--- src/rtl/driver_cfg_writer_if.sv ---
// driver_cfg_writer_if: valid/ready config-command bus feeding driver_cfg_writer
interface driver_cfg_writer_if #(parameter int MAL = 6);
  logic cmd_valid, cmd_ready;
  logic [1:0] cmd_op;
  logic [MAL-1:0] cmd_addr, cmd_row, cmd_col;
  logic [15:0] cmd_data;
  logic [2:0] cmd_mask;
  modport master (output cmd_valid, cmd_op, cmd_addr, cmd_row, cmd_col, cmd_data, cmd_mask, input cmd_ready);
  modport slave (input cmd_valid, cmd_op, cmd_addr, cmd_row, cmd_col, cmd_data, cmd_mask, output cmd_ready);
endinterface

--- src/rtl/driver_cfg_writer.sv ---
// driver_cfg_writer: buffers config commands and drives driver_core *_a inputs with setup/strobe/hold timing
module driver_cfg_writer #(
  parameter int MEM_ADDRESS_LENGTH = 6,
  parameter int SETUP_CYCLES = 4,
  parameter int STROBE_CYCLES = 4,
  parameter int HOLD_CYCLES = 4
) (
  input  logic clock,
  input  logic reset_n,
  driver_cfg_writer_if.slave cmd,
  input  logic estop,
  output logic busy,
  output logic [2:0] mask_select_a,
  output logic [MEM_ADDRESS_LENGTH-1:0] mem_address_a,
  output logic [MEM_ADDRESS_LENGTH-1:0] row_select_a,
  output logic [MEM_ADDRESS_LENGTH-1:0] col_select_a,
  output logic [MEM_ADDRESS_LENGTH-1:0] mem_sel_col_address_a,
  output logic [15:0] data_in_a,
  output logic row_col_select_a,
  output logic mem_write_n_a,
  output logic mem_dot_write_n_a,
  output logic mem_sel_write_n_a,
  output logic output_active_a,
  output logic inverter_select_a
);
  localparam int MAL = MEM_ADDRESS_LENGTH;
  localparam int W = 2 + 3 * MAL + 19;
  localparam int SM = SETUP_CYCLES > STROBE_CYCLES ? SETUP_CYCLES : STROBE_CYCLES;
  localparam int MX = SM > HOLD_CYCLES ? SM : HOLD_CYCLES;
  localparam int CW = $clog2(MX + 1);
  localparam logic [1:0] OP_MEM = 2'd0, OP_DOT = 2'd1, OP_SEL = 2'd2, OP_CTRL = 2'd3;
  typedef enum logic [1:0] {IDLE, SETUP, STROBE, HOLD} state_t;
  state_t state_q, state_d;
  logic [CW-1:0] cnt_q, cnt_d;
  logic [1:0] op_q, op_d, fcnt_q, fcnt_d;
  logic rd_q, rd_d, wr_q, wr_d;
  logic [W-1:0] buf_q [2];
  logic [W-1:0] buf_d [2];
  logic [2:0] mask_select_q, mask_select_d;
  logic [MAL-1:0] mem_address_q, mem_address_d, row_select_q, row_select_d;
  logic [MAL-1:0] col_select_q, col_select_d, mem_sel_col_address_q, mem_sel_col_address_d;
  logic [15:0] data_in_q, data_in_d;
  logic row_col_select_q, row_col_select_d, output_active_q, output_active_d;
  logic inverter_select_q, inverter_select_d;
  logic mem_write_n_q, mem_write_n_d, mem_dot_write_n_q, mem_dot_write_n_d;
  logic mem_sel_write_n_q, mem_sel_write_n_d;
  logic pop, push, ld_mem, ld_dot, ld_sel, ld_ctrl;
  logic [1:0] h_op;
  logic [MAL-1:0] h_addr, h_row, h_col;
  logic [15:0] h_data;
  logic [2:0] h_mask;
  assign pop = state_q == IDLE && fcnt_q != 2'd0 && !estop;
  // A full buffer still accepts when the head leaves in the same cycle
  assign cmd.cmd_ready = !estop && (fcnt_q != 2'd2 || pop);
  assign push = cmd.cmd_valid && cmd.cmd_ready;
  assign busy = state_q != IDLE || fcnt_q != 2'd0;
  assign {h_op, h_addr, h_row, h_col, h_data, h_mask} = buf_q[rd_q];
  assign ld_mem = pop && h_op == OP_MEM;
  assign ld_dot = pop && h_op == OP_DOT;
  assign ld_sel = pop && h_op == OP_SEL;
  assign ld_ctrl = pop && h_op == OP_CTRL;
  always_comb begin
    buf_d = buf_q;
    if (push) buf_d[wr_q] = {cmd.cmd_op, cmd.cmd_addr, cmd.cmd_row, cmd.cmd_col, cmd.cmd_data, cmd.cmd_mask};
    rd_d = rd_q ^ pop;
    wr_d = estop ? rd_q : wr_q ^ push;
    fcnt_d = estop ? 2'd0 : fcnt_q + {1'b0, push} - {1'b0, pop};
    state_d = state_q;
    cnt_d = cnt_q;
    op_d = pop ? h_op : op_q;
    unique case (state_q)
      IDLE: if (pop) begin
        state_d = SETUP;
        cnt_d = CW'(SETUP_CYCLES - 1);
      end
      SETUP: if (estop || (cnt_q == '0 && op_q == OP_CTRL)) begin
        state_d = HOLD;
        cnt_d = CW'(HOLD_CYCLES - 1);
      end else if (cnt_q == '0) begin
        state_d = STROBE;
        cnt_d = CW'(STROBE_CYCLES - 1);
      end else cnt_d = cnt_q - 1'b1;
      STROBE: if (estop || cnt_q == '0) begin
        state_d = HOLD;
        cnt_d = CW'(HOLD_CYCLES - 1);
      end else cnt_d = cnt_q - 1'b1;
      HOLD: if (cnt_q == '0) state_d = IDLE;
        else cnt_d = cnt_q - 1'b1;
    endcase
    mem_address_d = (ld_mem || ld_dot) ? h_addr : mem_address_q;
    data_in_d = ld_mem ? h_data : data_in_q;
    mask_select_d = ld_mem ? h_mask : mask_select_q;
    row_select_d = ld_dot ? h_row : row_select_q;
    col_select_d = ld_dot ? h_col : col_select_q;
    mem_sel_col_address_d = ld_sel ? h_addr : mem_sel_col_address_q;
    row_col_select_d = ld_sel ? h_data[0] : row_col_select_q;
    inverter_select_d = ld_ctrl ? h_data[1] : inverter_select_q;
    output_active_d = estop ? 1'b0 : ld_ctrl ? h_data[0] : output_active_q;
    mem_write_n_d = !(state_d == STROBE && op_d == OP_MEM);
    mem_dot_write_n_d = !(state_d == STROBE && op_d == OP_DOT);
    mem_sel_write_n_d = !(state_d == STROBE && op_d == OP_SEL);
  end
  always_ff @(posedge clock or negedge reset_n) begin
    if (!reset_n) begin
      state_q <= IDLE;
      cnt_q <= '0;
      op_q <= '0;
      fcnt_q <= '0;
      rd_q <= 1'b0;
      wr_q <= 1'b0;
      buf_q <= '{default: '0};
      mask_select_q <= '0;
      mem_address_q <= '0;
      row_select_q <= '0;
      col_select_q <= '0;
      mem_sel_col_address_q <= '0;
      data_in_q <= '0;
      row_col_select_q <= 1'b0;
      output_active_q <= 1'b0;
      inverter_select_q <= 1'b0;
      mem_write_n_q <= 1'b1;
      mem_dot_write_n_q <= 1'b1;
      mem_sel_write_n_q <= 1'b1;
    end else begin
      state_q <= state_d;
      cnt_q <= cnt_d;
      op_q <= op_d;
      fcnt_q <= fcnt_d;
      rd_q <= rd_d;
      wr_q <= wr_d;
      buf_q <= buf_d;
      mask_select_q <= mask_select_d;
      mem_address_q <= mem_address_d;
      row_select_q <= row_select_d;
      col_select_q <= col_select_d;
      mem_sel_col_address_q <= mem_sel_col_address_d;
      data_in_q <= data_in_d;
      row_col_select_q <= row_col_select_d;
      output_active_q <= output_active_d;
      inverter_select_q <= inverter_select_d;
      mem_write_n_q <= mem_write_n_d;
      mem_dot_write_n_q <= mem_dot_write_n_d;
      mem_sel_write_n_q <= mem_sel_write_n_d;
    end
  end
  assign mask_select_a = mask_select_q;
  assign mem_address_a = mem_address_q;
  assign row_select_a = row_select_q;
  assign col_select_a = col_select_q;
  assign mem_sel_col_address_a = mem_sel_col_address_q;
  assign data_in_a = data_in_q;
  assign row_col_select_a = row_col_select_q;
  assign output_active_a = output_active_q;
  assign inverter_select_a = inverter_select_q;
  assign mem_write_n_a = mem_write_n_q;
  assign mem_dot_write_n_a = mem_dot_write_n_q;
  assign mem_sel_write_n_a = mem_sel_write_n_q;
endmodule

--- src/flat_wrapper.sv ---
// flat-port wrapper written by rule: the top's interface ports become plain ports
module driver_cfg_writer_flat 
#(
  parameter int MEM_ADDRESS_LENGTH = 6,
  parameter int SETUP_CYCLES = 4,
  parameter int STROBE_CYCLES = 4,
  parameter int HOLD_CYCLES = 4
)
  (clock, reset_n, estop, busy, mask_select_a, mem_address_a, row_select_a, col_select_a, mem_sel_col_address_a, data_in_a, row_col_select_a, mem_write_n_a, mem_dot_write_n_a, mem_sel_write_n_a, output_active_a, inverter_select_a, cmd_cmd_valid, cmd_cmd_op, cmd_cmd_addr, cmd_cmd_row, cmd_cmd_col, cmd_cmd_data, cmd_cmd_mask, cmd_cmd_ready);
  driver_cfg_writer_if #(.MAL((6))) cmd_i ();
  input  logic clock;
  input  logic reset_n;
  input  logic estop;
  output logic busy;
  output logic [2:0] mask_select_a;
  output logic [MEM_ADDRESS_LENGTH-1:0] mem_address_a;
  output logic [MEM_ADDRESS_LENGTH-1:0] row_select_a;
  output logic [MEM_ADDRESS_LENGTH-1:0] col_select_a;
  output logic [MEM_ADDRESS_LENGTH-1:0] mem_sel_col_address_a;
  output logic [15:0] data_in_a;
  output logic row_col_select_a;
  output logic mem_write_n_a;
  output logic mem_dot_write_n_a;
  output logic mem_sel_write_n_a;
  output logic output_active_a;
  output logic inverter_select_a;
  input wire logic [$bits(cmd_i.cmd_valid)-1:0] cmd_cmd_valid;
  input wire logic [$bits(cmd_i.cmd_op)-1:0] cmd_cmd_op;
  input wire logic [$bits(cmd_i.cmd_addr)-1:0] cmd_cmd_addr;
  input wire logic [$bits(cmd_i.cmd_row)-1:0] cmd_cmd_row;
  input wire logic [$bits(cmd_i.cmd_col)-1:0] cmd_cmd_col;
  input wire logic [$bits(cmd_i.cmd_data)-1:0] cmd_cmd_data;
  input wire logic [$bits(cmd_i.cmd_mask)-1:0] cmd_cmd_mask;
  output wire logic [$bits(cmd_i.cmd_ready)-1:0] cmd_cmd_ready;
  assign cmd_i.cmd_valid = cmd_cmd_valid;
  assign cmd_i.cmd_op = cmd_cmd_op;
  assign cmd_i.cmd_addr = cmd_cmd_addr;
  assign cmd_i.cmd_row = cmd_cmd_row;
  assign cmd_i.cmd_col = cmd_cmd_col;
  assign cmd_i.cmd_data = cmd_cmd_data;
  assign cmd_i.cmd_mask = cmd_cmd_mask;
  assign cmd_cmd_ready = cmd_i.cmd_ready;
  driver_cfg_writer #(.MEM_ADDRESS_LENGTH(MEM_ADDRESS_LENGTH), .SETUP_CYCLES(SETUP_CYCLES), .STROBE_CYCLES(STROBE_CYCLES), .HOLD_CYCLES(HOLD_CYCLES)) u_core (.clock(clock), .reset_n(reset_n), .cmd(cmd_i), .estop(estop), .busy(busy), .mask_select_a(mask_select_a), .mem_address_a(mem_address_a), .row_select_a(row_select_a), .col_select_a(col_select_a), .mem_sel_col_address_a(mem_sel_col_address_a), .data_in_a(data_in_a), .row_col_select_a(row_col_select_a), .mem_write_n_a(mem_write_n_a), .mem_dot_write_n_a(mem_dot_write_n_a), .mem_sel_write_n_a(mem_sel_write_n_a), .output_active_a(output_active_a), .inverter_select_a(inverter_select_a));
endmodule
--- config.mk ---
export PLATFORM = ihp-sg13g2
export DESIGN_NAME = driver_cfg_writer_flat
export DESIGN_NICKNAME = d
export VERILOG_FILES = /design/src/rtl/driver_cfg_writer_if.sv /design/src/rtl/driver_cfg_writer.sv /design/src/flat_wrapper.sv
export SDC_FILE = /design/constraint.sdc
export NUM_CORES = 1
export LEC_CHECK = 0
export ABC_AREA = 1
export BUFFER_PORTS_ARGS = -buffer_cell sg13g2_buf_2
export CAP_MARGIN = 20
export CORE_MARGIN = 20
export CORE_UTILIZATION = 55
export DETAILED_ROUTE_END_ITERATION = 6
export GPL_ROUTABILITY_DRIVEN = 1
export GPL_TIMING_DRIVEN = 1
export PLACE_DENSITY = 0.82
export SKIP_LAST_GASP = 1
export SLEW_MARGIN = 10
export SYNTH_ARGS = -nofsm -noshare
export SYNTH_HDL_FRONTEND = slang
export SYNTH_SLANG_ARGS = --single-unit
--- constraint.sdc ---
create_clock -name clock -period 1.24 [get_ports clock]
set_input_delay 0.062 -clock clock [delete_from_list [all_inputs] [get_ports clock]]
set_output_delay 0.062 -clock clock [all_outputs]
set_load 0.05 [all_outputs]
--- ihp-sg13g2_excerpts/config.mk ---
# Some lines of ihp-sg13g2/config.mk
# The design's config.mk overrides what is set with ?=.
export DONT_USE_CELLS += \
sg13g2_lgcp_1 \
sg13g2_sighold \
sg13g2_slgcp_1 \
sg13g2_dfrbp_2
export MIN_ROUTING_LAYER    ?= Metal2
export MAX_ROUTING_LAYER    ?= Metal5
--- ihp-sg13g2_excerpts/tech.lef ---
# Some lines of ihp-sg13g2/lef/sg13g2_tech.lef
LAYER Metal2
  TYPE ROUTING ;
  DIRECTION VERTICAL ;
  PITCH 0.48 ;
  WIDTH 0.20 ;
END Metal2
LAYER Metal3
  TYPE ROUTING ;
  DIRECTION HORIZONTAL ;
  PITCH 0.42 ;
  WIDTH 0.20 ;
END Metal3
LAYER Metal4
  TYPE ROUTING ;
  DIRECTION VERTICAL ;
  PITCH 0.48 ;
  WIDTH 0.20 ;
END Metal4
LAYER Metal5
  TYPE ROUTING ;
  DIRECTION HORIZONTAL ;
  PITCH 0.42 ;
  WIDTH 0.20 ;
END Metal5
# Some lines of ihp-sg13g2/lef/sg13g2_stdcell.lef
SITE CoreSite
  CLASS CORE ;
  SIZE 0.48 BY 3.78 ;
END CoreSite
--- ihp-sg13g2_excerpts/setRC.tcl ---
# Some lines of ihp-sg13g2/setRC.tcl
# kohm/um and pF/um, for estimates until the routed wires are extracted.
set_layer_rc -layer Metal2 -resistance 2.53519E-03 -capacitance 1.69121E-04
set_layer_rc -layer Metal3 -resistance 1.54329E-03 -capacitance 1.82832E-04
set_layer_rc -layer Metal4 -resistance 6.31424E-04 -capacitance 1.66454E-04
set_layer_rc -layer Metal5 -resistance 6.84051E-04 -capacitance 8.57431E-05
set_wire_rc -signal -resistance 2.07259E-03 -capacitance 1.73072E-04
set_wire_rc -clock -resistance 2.48603E-03 -capacitance 1.44812E-04
--- ihp-sg13g2_excerpts/cells.lib ---
/* Parts of the Liberty data used for synthesis and timing (excerpt, values as in the source). It
   holds, for a selection of cell families, the type with the most instances after synthesis of the
   first run. It also covers part of the worst setup path after synthesis of the first run. Delay
   tables are given for some arcs of that path, cut to the rows and columns near its slews and
   loads. Everything else is left out. */
/* ihp-sg13g2/lib/sg13g2_stdcell_typ_1p20V_25C.lib */
library (sg13g2_stdcell_typ_1p20V_25C) {
  delay_model : table_lookup;
  capacitive_load_unit (1,pf);
  leakage_power_unit : "1pW";
  time_unit : "1ns";
  voltage_unit : "1V";
  nom_temperature : 25;
  nom_voltage : 1.2;
  operating_conditions (sg13g2_stdcell_typ_1p20V_25C) {
    process : 1;
    temperature : 25;
    voltage : 1.2;
  }
  lu_table_template (TIMING_DELAY_7x7ds1) {
    variable_1 : input_net_transition;
    variable_2 : total_output_net_capacitance;
  }
  cell (sg13g2_buf_4) {
    area : 14.5152;
    pin (X) {
      direction : "output";
      function : "A";
      timing () {
        related_pin : "A";
        timing_sense : positive_unate;
        timing_type : combinational;
        cell_fall (TIMING_DELAY_7x7ds1) {
          index_1 ("0.0186, 0.0966, 0.174");
          index_2 ("0.001, 0.0936, 0.156");
          values ( \
            "0.0624446, 0.126646, 0.162059", \
            "0.0998451, 0.165055, 0.200625", \
            "0.124525, 0.191821, 0.227359" \
          );
        }
      }
    }
    pin (A) {
      direction : "input";
      capacitance : 0.00370215;
    }
  }
  cell (sg13g2_dfrbpq_1) {
    area : 48.9888;
    cell_leakage_power : 510.516;
    pin (Q) {
      direction : "output";
      function : "IQ";
    }
    pin (CLK) {
      direction : "input";
      capacitance : 0.00276968;
    }
    pin (D) {
      direction : "input";
      capacitance : 0.00141962;
    }
    pin (RESET_B) {
      direction : "input";
      capacitance : 0.00508666;
    }
    ff (IQ,IQN) {
      clear : "RESET_B'";
      clocked_on : "CLK";
      next_state : "D";
    }
  }
  cell (sg13g2_inv_1) {
    area : 5.4432;
    pin (Y) {
      direction : "output";
      function : "!(A)";
      timing () {
        related_pin : "A";
        timing_sense : negative_unate;
        timing_type : combinational;
        cell_rise (TIMING_DELAY_7x7ds1) {
          index_1 ("0.0186, 0.0966, 0.174");
          index_2 ("0.001, 0.0234");
          values ( \
            "0.0205647, 0.0848969", \
            "0.0398334, 0.127379", \
            "0.0494593, 0.16103" \
          );
        }
      }
    }
    pin (A) {
      direction : "input";
      capacitance : 0.00286745;
    }
  }
  cell (sg13g2_nand2_1) {
    area : 7.2576;
    cell_leakage_power : 81.2456;
    pin (Y) {
      direction : "output";
      function : "!(A*B)";
      timing () {
        related_pin : "A";
        timing_sense : negative_unate;
        timing_type : combinational;
        cell_fall (TIMING_DELAY_7x7ds1) {
          index_1 ("0.0966, 0.174, 0.3294");
          index_2 ("0.001, 0.0234, 0.039");
          values ( \
            "0.0529312, 0.165599, 0.230177", \
            "0.0657727, 0.201198, 0.27019", \
            "0.083334, 0.257155, 0.338092" \
          );
        }
      }
    }
    pin (A) {
      direction : "input";
      capacitance : 0.00288593;
    }
    pin (B) {
      direction : "input";
      capacitance : 0.00297812;
    }
  }
  cell (sg13g2_nor2_2) {
    area : 10.8864;
    pin (Y) {
      direction : "output";
      function : "!(A+B)";
      timing () {
        related_pin : "B";
        timing_sense : negative_unate;
        timing_type : combinational;
        cell_rise (TIMING_DELAY_7x7ds1) {
          index_1 ("0.0186, 0.0966, 0.174");
          index_2 ("0.001, 0.0234");
          values ( \
            "0.0310609, 0.0993172", \
            "0.0515849, 0.133242", \
            "0.062146, 0.161613" \
          );
        }
      }
    }
    pin (A) {
      direction : "input";
      capacitance : 0.00580332;
    }
    pin (B) {
      direction : "input";
      capacitance : 0.00560432;
    }
  }
  cell (sg13g2_o21ai_1) {
    area : 9.072;
    cell_leakage_power : 126.64;
    pin (Y) {
      direction : "output";
      function : "!((A1+A2)*B1)";
    }
    pin (A1) {
      direction : "input";
      capacitance : 0.00337155;
    }
    pin (A2) {
      direction : "input";
      capacitance : 0.0033406;
    }
    pin (B1) {
      direction : "input";
      capacitance : 0.00320963;
    }
  }
}
* The excerpt's cells in the synthesized netlist of the first run
** Cells by type
- dfrbpq_1 :: count 138, total area 6760.5 um2
- o21ai_1 :: count 117, total area 1061.4 um2
- nand2_1 :: count 106, total area 769.3 um2
- inv_1 :: count 61, total area 332.0 um2
- buf_4 :: count 11, total area 159.7 um2
- nor2_2 :: count 5, total area 54.4 um2
- types not in the excerpt (17) :: count 177, total area 1841.6 um2
- total :: count 615, total area 10978.9 um2

* Slew, load and delay along the worst setup path after synthesis of the first run
OpenSTA, ideal clock, no wires.
** Start of the path
- Kind :: flip-flop to flip-flop
- Launch clock arrival :: 0.0000 ns
** Arcs
- dfrbpq_1 :: arc CLK->Q, edges rise->fall, input transition 0.0000 ns, load 0.0142 pF, arc delay 0.1776 ns, arrival at the output 0.1776 ns
- inv_1 :: arc A->Y, edges fall->rise, input transition 0.0523 ns, load 0.0092 pF, arc delay 0.0561 ns, arrival at the output 0.2338 ns
- nand2_1 :: arc B->Y, edges rise->fall, input transition 0.0510 ns, load 0.0054 pF, arc delay 0.0646 ns, arrival at the output 0.2984 ns
- nor3_2 :: arc C->Y, edges fall->rise, input transition 0.0463 ns, load 0.0120 pF, arc delay 0.1048 ns, arrival at the output 0.4031 ns
- nand2_1 :: arc A->Y, edges rise->fall, input transition 0.1136 ns, load 0.0036 pF, arc delay 0.0691 ns, arrival at the output 0.4723 ns
- buf_4 :: arc A->X, edges fall->fall, input transition 0.0499 ns, load 0.0438 pF, arc delay 0.1073 ns, arrival at the output 0.5796 ns
- nor2_2 :: arc B->Y, edges fall->rise, input transition 0.0482 ns, load 0.0039 pF, arc delay 0.0482 ns, arrival at the output 0.6278 ns
- buf_4 :: arc A->X, edges rise->rise, input transition 0.0396 ns, load 0.0434 pF, arc delay 0.1169 ns, arrival at the output 0.7447 ns
- buf_8 :: arc A->X, edges rise->rise, input transition 0.0600 ns, load 0.0299 pF, arc delay 0.0873 ns, arrival at the output 0.8320 ns
- nor2_1 :: arc B->Y, edges rise->fall, input transition 0.0301 ns, load 0.0028 pF, arc delay 0.0296 ns, arrival at the output 0.8616 ns
- a21oi_1 :: arc B1->Y, edges fall->rise, input transition 0.0546 ns, load 0.0014 pF, arc delay 0.0593 ns, arrival at the output 0.9210 ns
** At the end point
- Arrival :: 0.9210 ns
- Required time :: 1.1161 ns
- Path slack :: 0.1952 ns

==> run_results.csv, run 1 <==
group,metric,value,unit
worst_setup_path,cp-start-kind,"flop",
routing,drt_iter0_drc,268,
hold_path,hold_class,"in2reg",
run_status,violations,"max-fanout violations",
floorplan,die_x,181,microns
power_and_ir_drop,seqPwrFrac,48.5,%
placed_design,gp_congestion,0.510,
floorplan,pin_count,94,
global_route,track_usage,8.58,%
global_route,grt_max_degree,17,
timing,fin_setup_tns,0,ps
global_route,grt_pass1_vias,5112,
layout,drive_above_1_share,22.5,%
synthesis,syn_area_per_cell,17.9,sq um
synthesis,synth_seq_area_share,61.6,%
global_route,grt_overflow,0,
power_and_ir_drop,worst_ir_drop_vdd,23400,uV
placed_design,place_inst,758,
clock_tree,insertion_delay,360,ps
floorplan,initial_utilization,57.2,%
timing,maxSlewHeadroom,89.7,%
routing,num_vias,4988,
timing,worstMarginPinSlew,259,ps
floorplan,dieHeight,181,microns
power_and_ir_drop,powerDensity,1340,nW/um^2
global_route,antenna_found_initial,0,
clock_tree,clockBufferDepth,3,
run_status,outcome,"complete, but fails checks",
power_and_ir_drop,power_switching,0.00515,W
synthesis,synth_ff_type,"dfrbpq_1",
flow_run,max_cap_violations,0,
clock_tree,clkTransAtPathRegs,30,ps
worst_setup_path,crit_arrival,1380,ps
routing,postRouteAntennaNets,0,
worst_setup_path,worstPathMaxFanout,7,
layout,antenna_cells_inserted,0,
worst_setup_path,cp-end-kind,"flop",
synthesis,netlist_instances,615,
synthesis,synth_most_common_cell,"dfrbpq_1",
clock_tree,cts_tree,"done",
synthesis,synthDistinctLibCells,23,
clock_tree,cts_buffers,49,
power_and_ir_drop,netSwitchingFraction,26.6,%
placed_design,dp_hpwl,14700,microns
placed_design,portBuffers,93,
power_and_ir_drop,p_leak,437,nW
synthesis,yosysTopAreaCellShare,61.6,%
timing,drv_slew,0,
synthesis,yosys.area.top_type,"dfrbpq_1",
synthesis,ys_top_cells_by_count,"138 x dfrbpq_1, 117 x o21ai_1, 106 x nand2_1, 61 x inv_1, 46 x nor2_1",
worst_setup_path,critPathRequiredTime,1440,ps
floorplan,tapCellCount,0,
worst_setup_path,path_class,"reg2reg",
clock_tree,cts_sinks,138,
clock_tree,htree_levels,5,
timing,skew,6.85,ps
timing,setup_ws,61.4,ps
synthesis,synth_fp_nets,658,
floorplan,die-area,32900,sq um
power_and_ir_drop,combinationalPowerShare,23.5,%
routing,via_per_inst,5.79,
layout,final_util,75.4,%
layout,synthToLayoutAreaGrowth,31.8,%
timing,setup_viol,0,
layout,layout.nets,897,
timing,layout_min_cycle_time,1180,ps
timing,grt_setup_unrepaired,"yes",
synthesis,synth_area,11000,sq um
synthesis,ys_warn_count,1,
timing,fmax,848,MHz
power_and_ir_drop,p_clk_share,28.0,%
floorplan,coreArea,19200,sq um
routing,drc,0,
synthesis,synth.area.top_cells,"dfrbpq_1 62%, o21ai_1 9.7%, nand2_1 7.0%, nor2_1 3.0%, inv_1 3.0%",
timing,period_share,95.1,%
synthesis,synth_seq_cells,138,
routing,wire_per_inst,24.1,microns
routing,first_pass_iters,4,
placed_design,pre_cts_ws,11.5,ps
clock_tree,clock-root-buffer,"buf_8",
routing,routed_wl,20800,microns
timing,drv_fanout,1,
floorplan,rows,36,
timing,finalHoldViolCount,0,
layout,final_cells,862,
global_route,grt_pass1_wl,33300,microns
power_and_ir_drop,internal-power,0.0142,W
-- cell usage in the layout, fill, tap and decap left out --
master	n
a21o_1	1
a21oi_1	34
buf_1	51
buf_16	16
buf_2	106
buf_4	19
buf_8	39
dfrbpq_1	138
dlygate4sd3_1	41
inv_1	69
inv_2	2
mux2_1	17
nand2_1	103
nand2_2	4
nand2b_1	35
nand2b_2	1
nand3_1	2
nand4_1	1
nor2_1	46
nor2_2	5
nor2b_1	3
nor3_1	5
nor3_2	2
nor4_1	2
o21ai_1	117
xnor2_1	3
-- registers in the layout, summed over array words and instances, names as in the netlist, 2 cells and up --
signal                        flops
u_core.data_in_a                 16
u_core.col_select_a               6
u_core.buf_q                     78
u_core.op_q                       2
u_core.mem_address_a              6
u_core.fcnt_q                     2
u_core.cnt_q                      3
u_core.state_q                    2
u_core.mem_sel_col_address_a      6
u_core.row_select_a               6
u_core.mask_select_a              3
-- layer usage --
layer   part of all wire (%)  track usage [%]  wire length, microns  vias to the layer above
Metal5                     0                0                     0                        -
Metal1                     -                -                     -                     2587
Metal2                    57             22.8                 11800                     2300
Metal3                    41             12.6                  8570                      101
Metal4                   2.1           0.0678                   439                        0
-- worst max-delay path: stages (launching register included) --
cell and delay (ps):
dfrbpq_1 210, inv_2 50, nand2_2 60, nor3_2 140, nand2_2 110, buf_2 140, nand2_1 80, inv_1 50
nor4_1 150
-- repair_timing --
item                                    in CTS  in global routing
endpoints found under the setup margin       4                 11
gates resized for setup                      2                  7
setup buffers                                1                  3
pin swaps                                    1                  3
endpoints found under the hold margin       83                  0
hold buffers                                41                  0
-- path summary, 6_finish.rpt --
path                              startpoint              endpoint  slack, ps  cells past startpoint
max                        u_core.state_q[1]  u_core.mem_write_n_a         60                      8
min reg2reg                 u_core.buf_q[23]      u_core.buf_q[23]        280                      2
min                            cmd_cmd_valid       u_core.buf_q[5]         30                      5
max reg2reg                u_core.state_q[1]  u_core.mem_write_n_a         60                      8
max in group asynchronous            reset_n      u_core.buf_q[46]        430                      4
min in group asynchronous            reset_n      u_core.buf_q[44]        340                      2
-- final cells by class --
type | instances | area [sq um]
Clock buffer | 49 | 1500
Fill cell | 743 | 4730
Timing Repair Buffer | 223 | 2420
Multi-Input combinational cell | 381 | 3400
Clock inverter | 10 | 54.4
Inverter | 61 | 336
Sequential cell | 138 | 6760
-- power by group through the flow --
stage / logic, W / clock network [W] / registers, W
2_1_floorplan: 0.00217 / 0 / 0.0102
3_3_place_gp: 0.00424 / 0 / 0.00934
3_5_place_dp: 0.00439 / 0 / 0.00942
4_1_cts: 0.00453 / 0.00548 / 0.00939
5_1_grt: 0.00494 / 0.00570 / 0.00953
6_report: 0.00455 / 0.00543 / 0.00940
-- through the flow --
stage                     hold slack, ps  instance area [sq um]  total power (W)
after global placement               255                  12200           0.0136
after floorplan                      159                  11000           0.0124
final                               28.9                  14500           0.0194
after global routing                34.4                  14500           0.0202
after CTS                           8.56                  14400           0.0194
after detailed placement             258                  12200           0.0138
-- cell families after synthesis --
kind of cell | after synthesis | share of synthesized area, %
buffers and inverters | 96 | 7.54
muxes | 17 | 2.81
and+or+nand+nor | 209 | 15.1
xor gates and xnor gates | 3 | 0.397
AOI/OAI and AO/OA | 152 | 12.6
DFF | 138 | 61.6
(Power assumes the default switching activity.)
==> run 2: changes to the inputs <==
--- a/config.mk
+++ b/config.mk
@@ -9,11 +9,11 @@
 export BUFFER_PORTS_ARGS = -buffer_cell sg13g2_buf_2
 export CAP_MARGIN = 20
 export CORE_MARGIN = 20
-export CORE_UTILIZATION = 55
+export CORE_UTILIZATION = 40
 export DETAILED_ROUTE_END_ITERATION = 6
 export GPL_ROUTABILITY_DRIVEN = 1
 export GPL_TIMING_DRIVEN = 1
-export PLACE_DENSITY = 0.82
+export PLACE_DENSITY = 0.63
 export SKIP_LAST_GASP = 1
 export SLEW_MARGIN = 10
 export SYNTH_ARGS = -nofsm -noshare
==> run 2 against run 1 <==
Effect of this change:
- the flow still finishes with violations (max-fanout violations)
- via count decreased by 3.5%
- sequential share of layout area grew 0.20 points
- global-route usage shrank 1.8 points
- largest power group unchanged
==> run_results.csv, run 2 (synthesized netlist as in run 1, its figures left out) <==
group,metric,value,unit
worst_setup_path,crit_arrival,1390,ps
floorplan,die-area,42300,sq um
worst_setup_path,startpoint,"u_core.state_q[1]",
floorplan,dieHeight,206,microns
layout,layout_commonest_cell,"dfrbpq_1",
worst_setup_path,worstPathMaxFanout,8,
worst_setup_path,cpPeakStageDelay,200,ps
layout,multi_input_area,3390,sq um
layout,layout.nets,899,
worst_setup_path,cp-end-kind,"flop",
layout,synthToLayoutAreaGrowth,31.4,%
floorplan,tapCellCount,0,
layout,final_cells,864,
routing,drc,0,
global_route,grt_pass1_vias,5168,
placed_design,gp_congestion,0.521,
layout,antenna_cells_inserted,0,
clock_tree,htree_levels,5,
global_route,grt_max_degree,17,
worst_setup_path,cp-start-kind,"flop",
layout,final_cell_mix,"136 x dfrbpq_1, 117 x o21ai_1, 115 x buf_2",
timing,finalHoldViolCount,0,
timing,layout_min_cycle_time,1150,ps
floorplan,coreArea,26800,sq um
routing,routed_wl,20900,microns
clock_tree,insertion_delay,370,ps
placed_design,portBuffers,93,
power_and_ir_drop,p_leak,886,nW
clock_tree,clockBufferDepth,3,
routing,postRouteAntennaNets,0,
power_and_ir_drop,p_clk_share,28.3,%
global_route,grt_overflow,0,
routing,drt_iter0_drc,203,
floorplan,initial_utilization,40.9,%
floorplan,rows,43,
global_route,track_usage,6.81,%
routing,wire_per_inst,24.2,microns
power_and_ir_drop,combinationalPowerShare,23.4,%
placed_design,dp_hpwl,14900,microns
layout,largest_reg_flops,78,
layout,fillers,1489,
timing,skew,6.48,ps
run_status,violations,"max-fanout violations",
run_status,outcome,"complete, but fails checks",
timing,drv_fanout,1,
worst_setup_path,critPathCapture,"u_core.buf_q[64]",
layout,drive_above_1_share,22.3,%
timing,drv_slew,0,
timing,fmax,869,MHz
clock_tree,cts_sinks,138,
timing,hold-worst-slack,155,ps
worst_setup_path,crit_chain,"nor2_2 > nor2_2 > nor3_2 > nand2b_2 > buf_2 > buf_4 > buf_2 > nand2_1 > o21ai_1",
global_route,antenna_found_initial,0,
worst_setup_path,worst_r2r_endpoint,"u_core.buf_q[64]",
hold_path,hold_class,"in2reg",
power_and_ir_drop,power_switching,0.00511,W
layout,fin_area,14400,sq um
worst_setup_path,rrSetupSlack,90,ps
power_and_ir_drop,worst_ir_drop_vdd,13300,uV
power_and_ir_drop,powerDensity,1340,nW/um^2
placed_design,place_inst,757,
routing,num_vias,4814,
layout,final_util,53.7,%
clock_tree,cts_tree,"done",
global_route,grt_pass1_wl,33200,microns
routing,via_per_inst,5.57,
power_and_ir_drop,internal-power,0.0142,W
worst_setup_path,r2r_cells,9,
floorplan,pin_count,94,
routing,first_pass_iters,6,
worst_setup_path,path_class,"reg2reg",
timing,maxSlewHeadroom,90.2,%
worst_setup_path,crit_path_top_delay_cell,"dfrbpq_1",
flow_run,max_cap_violations,0,
floorplan,die_x,206,microns
power_and_ir_drop,seqPwrFrac,48.3,%
worst_setup_path,critPathRequiredTime,1480,ps
layout,top_register,"u_core.buf_q",
worst_setup_path,rr_startpoint,"u_core.state_q[1]",
clock_tree,cts_buffers,49,
timing,period_share,92.8,%
placed_design,place_area,12100,sq um
clock_tree,clkTransAtPathRegs,20,ps
power_and_ir_drop,netSwitchingFraction,26.4,%
clock_tree,clock-root-buffer,"buf_8",
timing,setup_viol,0,
timing,grt_setup_unrepaired,"yes",
timing,worstMarginPinSlew,247,ps
layout,seq_area,6760,sq um
run 2: cell count changes in the layout (fill, tap and decap cells not counted), sizes merged:
cell,change
buf,+2
run 2: area by class of cell:
type,count,share of cell area (%)
multi-input combinational,381,23.5
clock buffer,49,10.4
sequential,138,46.9
clock inverter,10,0.377
inverter,61,2.30
timing repair buffer,225,16.5
run 2: what timing repair did:
item                       CTS  global route
hold endpoints to repair    80             0
pin swaps                    3             2
hold buffers                41             0
setup endpoints to repair   23            98
resized for setup            2             8
setup buffers                3             4
run 2: worst min-delay path by stage:
stage	startpoint	cells after the start	slack [ps]	end
after floorplan	reset_n	0	160	u_core.buf_q[0]
after global placement	cmd_cmd_data[15]	3	260	u_core.buf_q[57]
after detailed placement	cmd_cmd_data[3]	3	260	u_core.buf_q[45]
after CTS	cmd_cmd_valid	6	70	u_core.buf_q[9]
after global routing	cmd_cmd_valid	7	190	u_core.buf_q[73]
final	cmd_cmd_valid	7	160	u_core.buf_q[9]
run 2: power by group through the flow:
stage	logic, W	clock network (W)	registers [W]
final	0.00452	0.00548	0.00935
after global routing	0.00499	0.00575	0.00950
after CTS	0.00454	0.00553	0.00936
after detailed placement	0.00442	0	0.00939
after global placement	0.00430	0	0.00935
after floorplan	0.00217	0	0.0102
run 2: critical path: cells and delay by family, from the launching register on:
kind | cells | cell delay [ps]
AOI/OAI and AO/OA | 1 | 50
DFF | 1 | 200
buffers and inverters | 3 | 310
and+or+nand+nor | 5 | 440
run 2: metrics by stage:
step	total power [W]	worst slack, ps	setup TNS, ps
floorplan	0.0124	195	0
detailed placement	0.0138	-11.0	-29.4
CTS	0.0194	24.1	0
global route	0.0202	-20.9	-40.9
finish	0.0193	89.9	0
global placement	0.0136	-1.21	-1.21
run 2: per-layer routing:
layer,wire [microns],up-vias,global-route usage (%)
Metal1,-,2582,-
Metal2,11500,2182,17.0
Metal3,9220,50,10.9
Metal4,196,0,0
Metal5,0,-,0
==> run 3: changes to the inputs <==
--- a/config.mk
+++ b/config.mk
@@ -13,7 +13,6 @@
 export DETAILED_ROUTE_END_ITERATION = 6
 export GPL_ROUTABILITY_DRIVEN = 1
 export GPL_TIMING_DRIVEN = 1
-export PLACE_DENSITY = 0.63
 export SKIP_LAST_GASP = 1
 export SLEW_MARGIN = 10
 export SYNTH_ARGS = -nofsm -noshare
==> run 3 against run 2 <==
Effect of this change:
- the flow still finishes with violations (max-fanout violations)
- worst setup slack got worse by 38 ps
- cell count rose by 1.0%
- design area increased by 1.4%
- register-to-register slack lost 40 ps
- via count grew 0.15%
- sequential power hardly changed
- sequential share of layout area decreased by 0.64 points
- total power increased by 0.18%
- utilization increased by 0.76 points
- non-clock buffer count rose by 9
- fmax decreased by 3.2%
- combinational power grew 1%
- largest power group unchanged
==> run_results.csv, run 3 (synthesized netlist as in run 1, its figures left out) <==
group,metric,value,unit
floorplan,die_x,206,microns
floorplan,initial_utilization,40.9,%
worst_setup_path,crit_chain,"inv_1 > nand2_1 > nor3_2 > buf_2 > nand2b_1 > nor2_2 > buf_8 > buf_1 > nand2_1 > o21ai_1",
global_route,grt_overflow,0,
worst_setup_path,rr_startpoint,"u_core.state_q[1]",
layout,final_cell_mix,"135 x dfrbpq_1, 117 x o21ai_1, 109 x buf_2",
routing,routed_wl,20800,microns
placed_design,portBuffers,93,
routing,first_pass_iters,4,
clock_tree,clock-root-buffer,"buf_8",
global_route,grt_pass1_vias,5105,
timing,skew,5.90,ps
worst_setup_path,path_class,"reg2reg",
run_status,violations,"max-fanout violations",
flow_run,max_cap_violations,0,
timing,drv_fanout,1,
power_and_ir_drop,worst_ir_drop_vdd,14100,uV
worst_setup_path,crit_path_top_delay_cell,"dfrbpq_2",
worst_setup_path,crit_buf_inv,4,
timing,layout_min_cycle_time,1190,ps
placed_design,gp_congestion,0.515,
layout,synthToLayoutAreaGrowth,33.2,%
floorplan,die-area,42300,sq um
worst_setup_path,crit_family,"simple AND/OR/NAND/NOR gates",
floorplan,rows,43,
layout,drive_above_1_share,22.6,%
routing,drc,0,
layout,top_register,"u_core.buf_q",
worst_setup_path,cpPeakStageDelay,200,ps
placed_design,dp_hpwl,15000,microns
clock_tree,insertion_delay,370,ps
power_and_ir_drop,total_power,0.0194,W
worst_setup_path,worstPathMaxFanout,7,
worst_setup_path,cp-start-kind,"flop",
timing,finalHoldViolCount,0,
layout,antenna_cells_inserted,0,
floorplan,dieHeight,206,microns
power_and_ir_drop,powerDensity,1330,nW/um^2
floorplan,tapCellCount,0,
routing,num_vias,4821,
power_and_ir_drop,p_leak,883,nW
clock_tree,cts_sinks,138,
floorplan,pin_count,94,
run_status,outcome,"complete, but fails checks",
clock_tree,cts_buffers,49,
timing,setup_viol,0,
timing,maxSlewHeadroom,90.6,%
global_route,grt_pass1_wl,32600,microns
worst_setup_path,critPathMostFrequentCell,"nand2_1",
clock_tree,htree_levels,5,
clock_tree,cts_tree,"done",
timing,hold-worst-slack,82.8,ps
hold_path,hold_class,"in2async",
clock_tree,clockBufferDepth,3,
layout,layout.nets,908,
routing,postRouteAntennaNets,0,
worst_setup_path,startpoint,"u_core.state_q[1]",
routing,drt_iter0_drc,201,
floorplan,coreArea,26800,sq um
layout,layout_commonest_cell,"dfrbpq_1",
timing,grt_setup_unrepaired,"yes",
clock_tree,clkTransAtPathRegs,20,ps
timing,fin_setup_tns,0,ps
global_route,antenna_found_initial,0,
global_route,track_usage,6.66,%
worst_setup_path,critPathRequiredTime,1470,ps
layout,largest_reg_flops,78,
worst_setup_path,cp-end-kind,"flop",
timing,drv_slew,0,
timing,worstMarginPinSlew,235,ps
global_route,grt_max_degree,17,
worst_setup_path,crit_arrival,1420,ps
timing,fmax,842,MHz
routing,via_per_inst,5.52,
routing,wire_per_inst,23.9,microns
timing,period_share,95.8,%
## run 3: cell types whose count changed in the layout (fill, tap and decap cells not counted)
cell           previous run  this run
buf_1                    52        63
nand2_2                   2         5
dfrbpq_1                136       135
buf_8                    37        42
nor2_1                   46        45
buf_2                   115       109
nand2_1                 105       102
dlygate4sd3_1            41        40
dfrbpq_2                  2         3
buf_16                   16        18
nor2_2                    5         6
buf_4                    13        11
## run 3: routing by layer
metal	wire length (microns)	global-route usage, %
Metal5	0	0
Metal3	9330	10.9
Metal2	11200	16.4
Metal4	280	0
## run 3: worst paths after layout
check	end	slack, ps	depth (start not counted)
setup / recovery	u_core.mem_sel_col_address_a[4]	50	10
hold / removal	u_core.buf_q[41]	80	2
setup reg to reg	u_core.mem_sel_col_address_a[4]	50	10
hold reg to reg	u_core.buf_q[24]	280	2
max in group asynchronous	u_core.buf_q[28]	780	3
min in group clock	u_core.fcnt_q[0]	100	6
## run 3: repair_timing
item	CTS	global route
gates resized for setup	0	23
setup endpoints to repair	9	100
setup buffers	5	17
hold endpoints to repair	79	0
pin swaps	3	10
hold buffers	40	0
## run 3: where the power goes
group	switching (W)	internal, W
Clock	0.00161	0.00384
Combinational	0.00283	0.00175
Sequential	0.000667	0.00869
## run 3: area by class of cell
class	instances	area [sq um]
fillers	1447	12200
flip-flops and latches	138	6770
multi-input cells	381	3410
repair buffers	234	2560
clock buffers	49	1500
inverters	61	332
clock inverters	10	54.4
## run 3: through the flow
stage	instance area (sq um)	std cells	setup WS (ps)	util, %
2_1_floorplan	11000	615	195	-
3_3_place_gp	12100	751	34.0	45.0
3_5_place_dp	12100	752	-65.8	45.0
4_1_cts	14300	856	-3.65	53.5
5_1_grt	14600	873	-25.2	54.5
6_report	14600	873	52.1	54.5
